[src/rtl/cpu_pkg.sv]
// Shared datapath constants: extension mode encodings, default extender widths
// and the handshake state encoding used by imm_extend_pipe.
package cpu_pkg;

    localparam int EXT_MODE_W = 3;
    localparam int IMM_IN_W   = 16;
    localparam int IMM_OUT_W  = 32;

    localparam logic [EXT_MODE_W-1:0] EXT_ZERO      = 3'd0;
    localparam logic [EXT_MODE_W-1:0] EXT_SIGN      = 3'd1;
    localparam logic [EXT_MODE_W-1:0] EXT_UPPER     = 3'd2;
    localparam logic [EXT_MODE_W-1:0] EXT_SIGN_SHL2 = 3'd3;
    localparam logic [EXT_MODE_W-1:0] EXT_BYTE_Z    = 3'd4;
    localparam logic [EXT_MODE_W-1:0] EXT_BYTE_S    = 3'd5;
    localparam logic [EXT_MODE_W-1:0] EXT_HALF_Z    = 3'd6;
    localparam logic [EXT_MODE_W-1:0] EXT_HALF_S    = 3'd7;

    // ST_ONE is "output register full"; ST_TWO additionally means the skid entry is full.
    typedef enum logic [1:0] {
        ST_EMPTY = 2'd0,
        ST_ONE   = 2'd1,
        ST_TWO   = 2'd2
    } ext_state_t;

endpackage

[src/rtl/imm_extend_core.sv]
// Purely combinational extension mux: widens in_data to OUT_W according to in_mode.
module imm_extend_core
    import cpu_pkg::*;
#(
    parameter int IN_W  = IMM_IN_W,
    parameter int OUT_W = IMM_OUT_W
) (
    input  logic [IN_W-1:0]       in_data,
    input  logic [EXT_MODE_W-1:0] in_mode,
    output logic [OUT_W-1:0]      ext_data
);

    logic [OUT_W-1:0] sign_ext;

    assign sign_ext = {{(OUT_W-IN_W){in_data[IN_W-1]}}, in_data};

    always_comb begin
        ext_data = '0;
        case (in_mode)
            EXT_ZERO:      ext_data = {{(OUT_W-IN_W){1'b0}}, in_data};
            EXT_SIGN:      ext_data = sign_ext;
            EXT_UPPER:     ext_data = {in_data, {(OUT_W-IN_W){1'b0}}};
            EXT_SIGN_SHL2: ext_data = {sign_ext[OUT_W-3:0], 2'b00};
            EXT_BYTE_Z:    ext_data = {{(OUT_W-8){1'b0}}, in_data[7:0]};
            EXT_BYTE_S:    ext_data = {{(OUT_W-8){in_data[7]}}, in_data[7:0]};
            EXT_HALF_Z:    ext_data = {{(OUT_W-16){1'b0}}, in_data[15:0]};
            EXT_HALF_S:    ext_data = {{(OUT_W-16){in_data[15]}}, in_data[15:0]};
        endcase
    end

endmodule

[src/rtl/imm_extend_pipe.sv]
// Registered immediate/data extender with valid/ready handshakes and a sideband tag.
// Define IMM_EXTEND_SKID_EN to add a 1-entry skid register so in_ready is registered.
module imm_extend_pipe
    import cpu_pkg::*;
#(
    parameter int IN_W  = IMM_IN_W,
    parameter int OUT_W = IMM_OUT_W,
    parameter int TAG_W = 5
) (
    input  logic                  clk,
    input  logic                  reset,
    input  logic                  in_valid,
    output logic                  in_ready,
    input  logic [IN_W-1:0]       in_data,
    input  logic [EXT_MODE_W-1:0] in_mode,
    input  logic [TAG_W-1:0]      in_tag,
    output logic                  out_valid,
    input  logic                  out_ready,
    output logic [OUT_W-1:0]      out_data,
    output logic [TAG_W-1:0]      out_tag,
    output logic                  out_neg
);

    logic [OUT_W-1:0] ext_data;
    ext_state_t       state;
    ext_state_t       state_next;
    logic             accept;
    logic             load_out;

    imm_extend_core #(
        .IN_W  (IN_W),
        .OUT_W (OUT_W)
    ) u_core (
        .in_data  (in_data),
        .in_mode  (in_mode),
        .ext_data (ext_data)
    );

    assign out_valid = (state != ST_EMPTY);
    assign out_neg   = out_data[OUT_W-1];

`ifdef IMM_EXTEND_SKID_EN

    logic [OUT_W-1:0] skid_data;
    logic [TAG_W-1:0] skid_tag;
    logic             load_skid;
    logic             pop_skid;

    // in_ready decodes only the state register, so out_ready never reaches it combinationally.
    always_comb begin
        state_next = state;
        load_out   = 1'b0;
        load_skid  = 1'b0;
        pop_skid   = 1'b0;
        in_ready   = (state != ST_TWO);
        accept     = in_valid && in_ready;
        case (state)
            ST_EMPTY: begin
                if (accept) begin
                    load_out   = 1'b1;
                    state_next = ST_ONE;
                end
            end
            ST_ONE: begin
                if (out_ready) begin
                    if (accept) load_out = 1'b1;
                    else        state_next = ST_EMPTY;
                end else if (accept) begin
                    load_skid  = 1'b1;
                    state_next = ST_TWO;
                end
            end
            ST_TWO: begin
                if (out_ready) begin
                    pop_skid   = 1'b1;
                    state_next = ST_ONE;
                end
            end
            default: state_next = ST_EMPTY;
        endcase
    end

    always_ff @(posedge clk or posedge reset) begin
        if (reset) begin
            state     <= ST_EMPTY;
            out_data  <= '0;
            out_tag   <= '0;
            skid_data <= '0;
            skid_tag  <= '0;
        end else begin
            state <= state_next;
            if (pop_skid) begin
                out_data <= skid_data;
                out_tag  <= skid_tag;
            end else if (load_out) begin
                out_data <= ext_data;
                out_tag  <= in_tag;
            end
            if (load_skid) begin
                skid_data <= ext_data;
                skid_tag  <= in_tag;
            end
        end
    end

`else

    // A full output register can still accept when the consumer drains it in the same cycle.
    always_comb begin
        state_next = state;
        load_out   = 1'b0;
        in_ready   = (state == ST_EMPTY) || out_ready;
        accept     = in_valid && in_ready;
        case (state)
            ST_EMPTY: begin
                if (accept) begin
                    load_out   = 1'b1;
                    state_next = ST_ONE;
                end
            end
            ST_ONE: begin
                if (accept)         load_out = 1'b1;
                else if (out_ready) state_next = ST_EMPTY;
            end
            default: state_next = ST_EMPTY;
        endcase
    end

    always_ff @(posedge clk or posedge reset) begin
        if (reset) begin
            state    <= ST_EMPTY;
            out_data <= '0;
            out_tag  <= '0;
        end else begin
            state <= state_next;
            if (load_out) begin
                out_data <= ext_data;
                out_tag  <= in_tag;
            end
        end
    end

`endif

endmodule

[config.mk]
export PLATFORM = ihp-sg13g2
export DESIGN_NAME = imm_extend_pipe
export DESIGN_NICKNAME = d
export VERILOG_FILES = /design/src/rtl/cpu_pkg.sv /design/src/rtl/imm_extend_core.sv /design/src/rtl/imm_extend_pipe.sv
export SDC_FILE = /design/constraint.sdc
export NUM_CORES = 1
export LEC_CHECK = 0
export ABC_AREA = 1
export BUFFER_PORTS_ARGS = -buffer_cell sg13g2_buf_1
export CAP_MARGIN = 40
export CORE_MARGIN = 20
export CORE_UTILIZATION = 40
export CTS_CLUSTER_SIZE = 5
export DETAILED_ROUTE_END_ITERATION = 16
export PLACE_DENSITY = 0.65
export SETUP_SLACK_MARGIN = 0.05
export SLEW_MARGIN = 10
export SYNTH_ARGS = -nofsm -noshare
export SYNTH_HDL_FRONTEND = slang
export SYNTH_SLANG_ARGS = --single-unit
[constraint.sdc]
create_clock -name clk -period 1.45 [get_ports clk]
set_input_delay 0.29 -clock clk [delete_from_list [all_inputs] [get_ports clk]]
set_output_delay 0.29 -clock clk [all_outputs]
set_load 0.005 [all_outputs]
==> implementation parameters, run 1 <==
Parameter                              Value

Outcome
  Result of the run ... finished clean

Floorplanning
  Row count ... 24
  I/O pin cnt ... 68
  Placeable core region ... 8530 µm²
  Initial Util ... 41.7%
  Vert. Die Dim ... 134 µm
  Tap cell instance count ... 0
  Die outline width ... 134 µm
  Area enclosed by the die boundary ... 18,100 µm²

STA
  Final worst clock skew ... 0.00444 ns
  Achievable clock frequency ... 923 MHz
  Setup repair after global routing missed its margin ... false
  Final worst hold slack ... 0.229 ns
  Worst slew slack as a fraction of its limit ... 90.9%
  Period utilization ... 74.7%
  Fin Setup TNS ... 0 ns
  Setup violation total in the final timing report ... 0
  Setup slack of the critical path after layout ... 0.367 ns
  Number of max-fanout violations in the final report ... 0
  Transition at the pin with the smallest max-transition slack ... 0.228 ns
  Post-route minimum period ... 1.08 ns
  Count of endpoints failing hold in the final timing report ... 0
  Final count of pins violating max slew ... 0

Global routing
  Grt ovf ... 0
  First-pass GRT wire length ... 11.0 mm
  Via count of the first global-routing pass ... 1,719
  Maximum number of pins on one net before global-route repair ... 9
  Gr usage total ... 5.83%
  Initial antenna violation count ... 0

Place
  RePlAce Congestion ... 0.481
  Port bufs ... 67
  DP Wirelength ... 5.98 mm
  Worst slack at placement ... 0.153 ns
  Number of cells in the design after placement ... 300

Yosys
  Average size of a mapped cell ... 16.1 µm²
  Post-synth cell types ... 22
  Yosys warning count ... 1
  Cells after synthesis ... 221
  Cell area after synthesis ... 3560 µm²
  Sequential-to-total area share from yosys stat ... 52.3%
  Most common flop cell mapped by yosys ... sg13g2_dfrbpq_1
  Nets in the synthesized netlist ... 249
  Post-synthesis sequential element count ... 38

Power and ir drop
  IR drop worst, VDD ... 0.0102 V
  Power Dens Cells ... 582 nW/µm²
  Reported leakage power ... 286 nW

Detailed routing
  DR vias ... 1,623
  Total iterations of the first detailed-routing run ... 4
  Routed length per placed instance ... 23.5 µm
  Vias per cell ... 5.22
  Post-route ant nets ... 0
  Number of DRC violations after detailed routing ... 0
  Iteration-0 DRC count of the detailed router ... 85
  Aggregate routed wire length ... 7.31 mm

Finish
  Synthesis-to-finish area growth ... 19.6%
  Antenna diodes ... 0
  Final std cells w/o fill ... 311
  Fraction of final layout cells with drive strength greater than 1 ... 13.2%
  Final Net Count ... 339

Critical path
  Critical path endpoint category ... flop
  Kind of critical path ... in -> reg
  Crit path required time ... 1.56 ns
  Slowest stage cell on the critical path ... sg13g2_buf_1
  Worst setup startpoint ... in_mode[0]
  Worst-path maximum fanout ... 8
  Crit Reg-Reg Endpoint ... out_data[14]
  Internal reg-to-reg setup slack ... 0.45 ns
  Ordered list of cells on the worst path ... buf_1, nand2_1, nor2_1, nor2_1, nand2_2, buf_1, nor2b_1, nor2b_1
  Crit-path max cell delay ... 0.19 ns
  Critical Path AT ... 1.19 ns
  Count of cells along the worst register-to-register path ... 8
  Startpoint class of the critical path ... input pin
  Startpoint of the lowest-slack register-to-register path ... state[0]
  Endpoint of the most critical setup path ... out_data[22]

Clocking
  Maximum buffer depth of the clock tree ... 2
  Number of post-CTS setup repair buffers ... 0
  Clock sink count ... 38
  Number of buffers inserted by hold repair at cts ... 0
  Clock latency on the worst-skew pair ... 0.23 ns
  Clk slew on worst S/H paths ... 0.04 ns
  TritonCTS clock tree ... done
  Root Buffer Master ... sg13g2_buf_4
  Number of H-tree levels ... 3
  Post_cts resized ... 0
  Number of clock buffers inserted by TritonCTS ... 9

Min path
  Worst hold-check path type ... in -> reg

Job
  Maxcap violations ... 0
-- sequential cells by signal (all words and copies together), names as in the netlist --
name	flops
out_data	32
out_tag	5
state	1
-- per-layer routing --
metal	global-route usage [%]	routed length, µm	share of wire (%)
Metal5	0	0	0
Metal4	0	114	1.6
Metal3	8.42	2970	41
Metal2	15.9	4230	58
-- cell families after synthesis --
logic type,share of synthesized area [%]
xor gates and xnor gates,0.408
AOI/OAI and AO/OA,9.98
muxes,2.55
DFF,52.3
buffers and inverters,7.44
and+or+nand+nor,27.4
-- layout make-up --
type                    count  area [µm²]
clock buffers               9         131
clock inverters             2        10.9
fillers                   518        4280
inverters                  23         129
multi-input cells         149        1440
flip-flops and latches     38        1860
repair buffers             90         691
-- worst min path at each step --
stage                           start     endpoint  slack [ns]  cells past startpoint
after floorplan           out_data[2]  out_data[2]        0.28                      2
after global placement    out_data[6]  out_data[6]        0.29                      2
after detailed placement  out_data[6]  out_data[6]        0.29                      2
after CTS                    in_valid     state[0]        0.21                      2
after global routing         in_valid     state[0]        0.21                      2
final                        in_valid     state[0]        0.23                      2
-- Yosys cell counts (all sizes together), types with 2 or more instances --
cell | count | area [µm²]
nor2 | 31 | 232
a21o | 2 | 25.4
inv | 23 | 129
a21oi | 27 | 245
buf | 11 | 136
a22oi | 7 | 75.9
dfrbpq | 38 | 1860
nand2 | 12 | 94.3
mux2 | 5 | 90.7
nor3 | 7 | 63.5
nand2b | 16 | 145
nor2b | 31 | 357
nand3 | 9 | 81.6
-- placed cells by master (no fill, tap or decap), drive strengths merged --
cell,n
nand3,9
nor2b,31
a21o,2
buf,99
nor3,7
a22oi,7
nor2,31
o21ai,1
dfrbpq,38
mux2,5
inv,25
nand2b,16
a21oi,27
xnor2,1
nand2,12
-- metrics by stage --
stage | power, mW | area, µm² | util (%)
2_1_floorplan | 1.87 | 3560 | -
3_3_place_gp | 2.04 | 4120 | 48.2
3_5_place_dp | 2.04 | 4120 | 48.2
4_1_cts | 2.51 | 4260 | 49.9
5_1_grt | 2.60 | 4260 | 49.9
6_report | 2.48 | 4260 | 49.9
-- power by group --
part,internal (mW),switching [mW],total [mW]
sequential,1.58,0.0415,1.62
combinational,0.202,0.188,0.389
clock,0.231,0.233,0.465
-- worst max-delay path: cells and delay by family --
family | cells | cell delay [ns]
and+or+nand+nor | 6 | 0.56
buffers and inverters | 2 | 0.33
Note: power is estimated with default switching activity, not from simulation.
==> run 2, diff against run 1 <==
- clock period: 1.45 -> 1 ns (I/O delays scaled with it)
==> implementation parameters, run 2 (same netlist as run 1, synthesis figures left out) <==
Parameter                              Value

Detailed routing
  Vias per cell ... 5.18 (-0.78%)
  Metal2 WL ... 4.29 mm (+1.5%)
  Number of DRC violations after detailed routing ... 0 (unchanged)
  Post-route ant nets ... 0 (unchanged)
  Routed length per placed instance ... 23.2 µm (-1.1%)
  Aggregate routed wire length ... 7.44 mm (+1.7%)
  DR WL Metal3 ... 3.04 mm (+2.6%)
  DR vias ... 1,657 (+2.1%)
  Metal4 layer wire length in the routed design ... 99 µm (-13%)
  Iteration-0 DRC count of the detailed router ... 128 (+51%)
  Total iterations of the first detailed-routing run ... 4 (unchanged)

Place
  Worst slack at placement ... -0.00948 ns (-0.162 ns)
  DP Wirelength ... 6.13 mm (+2.6%)
  Port bufs ... 67 (unchanged)
  Total placed instance area ... 4210 µm² (+2.3%)
  RePlAce Congestion ... 0.483 (+0.52%)

Finish
  Register with the highest flop count ... out_data
  Antenna diodes ... 0 (unchanged)
  End-of-flow core utilization ... 51.2% (+1.3 points)
  Largest registers ... out_data x32, out_tag x5, state x1
  Number of flip-flops under the largest register name ... 32 (unchanged)
  Register area ... 1860 µm² (unchanged)
  Top library cells by usage in the layout, fill and taps aside ... 88 x sg13g2_buf_1, 38 x sg13g2_dfrbpq_1, 29 x sg13g2_nor2_1
  Final Net Count ... 348 (+2.7%)
  Area of the multi-input gates ... 1440 µm² (+0.25%)
  Total of fill cells in the finished design ... 529 (+2.1%)
  Synthesis-to-finish area growth ... 22.6%
  Fraction of final layout cells with drive strength greater than 1 ... 15.6% (+2.4 points)
  Post-route standard cell area excluding fillers ... 4370 µm² (+2.6%)
  Commonest non-fill, non-tap cell in the layout ... sg13g2_buf_1

STA
  Post-route minimum period ... 0.881 ns
  Worst slew slack as a fraction of its limit ... 91.2% (+0.28 points)
  Setup repair after global routing missed its margin ... false
  Count of endpoints failing hold in the final timing report ... 0 (unchanged)
  Transition at the pin with the smallest max-transition slack ... 0.221 ns (-0.00710 ns)
  Setup violation total in the final timing report ... 0 (unchanged)
  Number of max-fanout violations in the final report ... 0 (unchanged)
  Fin Setup TNS ... 0 ns (unchanged)
  Final count of pins violating max slew ... 0 (unchanged)
  Period utilization ... 88.1%
  Setup slack of the critical path after layout ... 0.119 ns (-0.248 ns)
  Achievable clock frequency ... 1140 MHz
  Final worst clock skew ... 0.00408 ns (-0.000367 ns)

Power and ir drop
  Combinational fraction of design power ... 16.3% (+0.6 points)
  Share of total power consumed by net switching ... 18.7% (about the same)
  Sequential share of power ... 65.2% (-0.3 points)
  Fraction of power consumed by the clock network ... 18.5% (-0.3 points)
  Switch Pwr ... 676 µW (+46%)
  Internal Pwr Total ... 2.94 mW (+46%)
  IR drop worst, VDD ... 0.00538 V (-47%)
  Tot Pwr ... 3.61 mW (+46%)
  Power Dens Cells ... 828 nW/µm² (+42%)
  Reported leakage power ... 278 nW (-2.9%)

Floorplanning
  Area enclosed by the die boundary ... 18,100 µm² (unchanged)
  Vert. Die Dim ... 134 µm (unchanged)
  I/O pin cnt ... 68 (unchanged)
  Initial Util ... 41.7% (unchanged)
  Die outline width ... 134 µm (unchanged)
  Tap cell instance count ... 0 (unchanged)
  Placeable core region ... 8530 µm² (unchanged)
  Row count ... 24 (unchanged)

Critical path
  Startpoint class of the critical path ... flop
  Worst-path maximum fanout ... 8 (unchanged)
  Startpoint of the lowest-slack register-to-register path ... state[0]
  Crit path required time ... 1.11 ns (-0.45 ns)
  Critical Path AT ... 0.99 ns (-0.20 ns)
  Internal reg-to-reg setup slack ... 0.12 ns (-0.33 ns)
  Crit Reg-Reg Endpoint ... out_data[27]
  Worst setup startpoint ... state[0]
  Endpoint of the most critical setup path ... out_data[27]
  Critical path endpoint category ... flop
  Kind of critical path ... reg -> reg
  Count of cells along the worst register-to-register path ... 7 (-1)

Job
  Maxcap violations ... 0 (unchanged)

Clocking
  Root Buffer Master ... sg13g2_buf_4
  Number of clock buffers inserted by TritonCTS ... 9 (unchanged)
  Number of buffers inserted by hold repair at cts ... 0 (unchanged)
  Maximum buffer depth of the clock tree ... 2 (unchanged)
  Number of H-tree levels ... 3 (unchanged)
  Clock latency on the worst-skew pair ... 0.22 ns (about the same)
  TritonCTS clock tree ... done
  Clk slew on worst S/H paths ... 0.04 ns (about the same)
  Clock sink count ... 38 (unchanged)

Outcome
  Result of the run ... finished clean

Global routing
  Gr usage total ... 5.86% (+0.023 points)
  First-pass GRT wire length ... 11.3 mm (+3.2%)
  Initial antenna violation count ... 0 (unchanged)
  Grt ovf ... 0 (unchanged)
  Via count of the first global-routing pass ... 1,789 (+4.1%)
  Maximum number of pins on one net before global-route repair ... 9 (unchanged)

Min path
  Worst hold-check path type ... in -> reg
==> run 2: timing repair <==
| action | 4_1_cts | 5_1_grt |
|---|---|---|
| endpoints found under the hold margin | 0 | 0 |
| gates resized for setup | 0 | 4 |
| setup endpoints to repair | 0 | 16 |
| setup buffers | 0 | 0 |
==> run 2: worst min path at each step <==
stage	slack, ns	start	cells past startpoint	end
after global routing	0.15	in_tag[0]	2	out_tag[0]
final	0.17	in_valid	2	state[0]
after floorplan	0.28	out_data[2]	2	out_data[2]
after global placement	0.29	out_data[5]	2	out_data[5]
after detailed placement	0.29	out_data[4]	2	out_data[4]
after CTS	0.15	in_valid	2	state[0]
==> run 2: metrics by stage <==
stage	std cells	hold slack, ns
after CTS	320	0.145
final	320	0.167
after detailed placement	309	0.288
after global placement	309	0.291
after global routing	320	0.149
after floorplan	221	0.282
==> run 2: final cells by class <==
class	count	area share, %
clock inverters	2	0.249
clock buffers	9	2.99
inverters	23	3.03
flip-flops and latches	38	42.6
multi-input cells	149	32.9
repair buffers	99	18.2
==> run 2: power groups by stage <==
stage / Combinational (mW) / Clock, mW / Sequential, mW
after floorplan: 0.330 / 0 / 2.38
after global routing: 0.665 / 0.740 / 2.37
final: 0.589 / 0.668 / 2.36
after detailed placement: 0.603 / 0 / 2.38
after CTS: 0.605 / 0.685 / 2.36
after global placement: 0.597 / 0 / 2.38
==> run 2: worst max-delay path, stage by stage (launching register included) <==
cell and delay [ns]:
sg13g2_dfrbpq_1 0.18, sg13g2_nand2_1 0.09, sg13g2_nand2_2 0.06, sg13g2_buf_8 0.09, sg13g2_buf_4 0.11, sg13g2_buf_2 0.09, sg13g2_nand2b_1 0.06, sg13g2_nor2b_2 0.08
==> run 2: layer usage <==
metal / vias to the layer above / share of wire, % / global-route usage (%)
Metal1: 934 / - / -
Metal2: 700 / 58 / 15.8
Metal3: 23 / 41 / 8.56
Metal4: 0 / 1.3 / 0
Metal5: - / 0 / 0
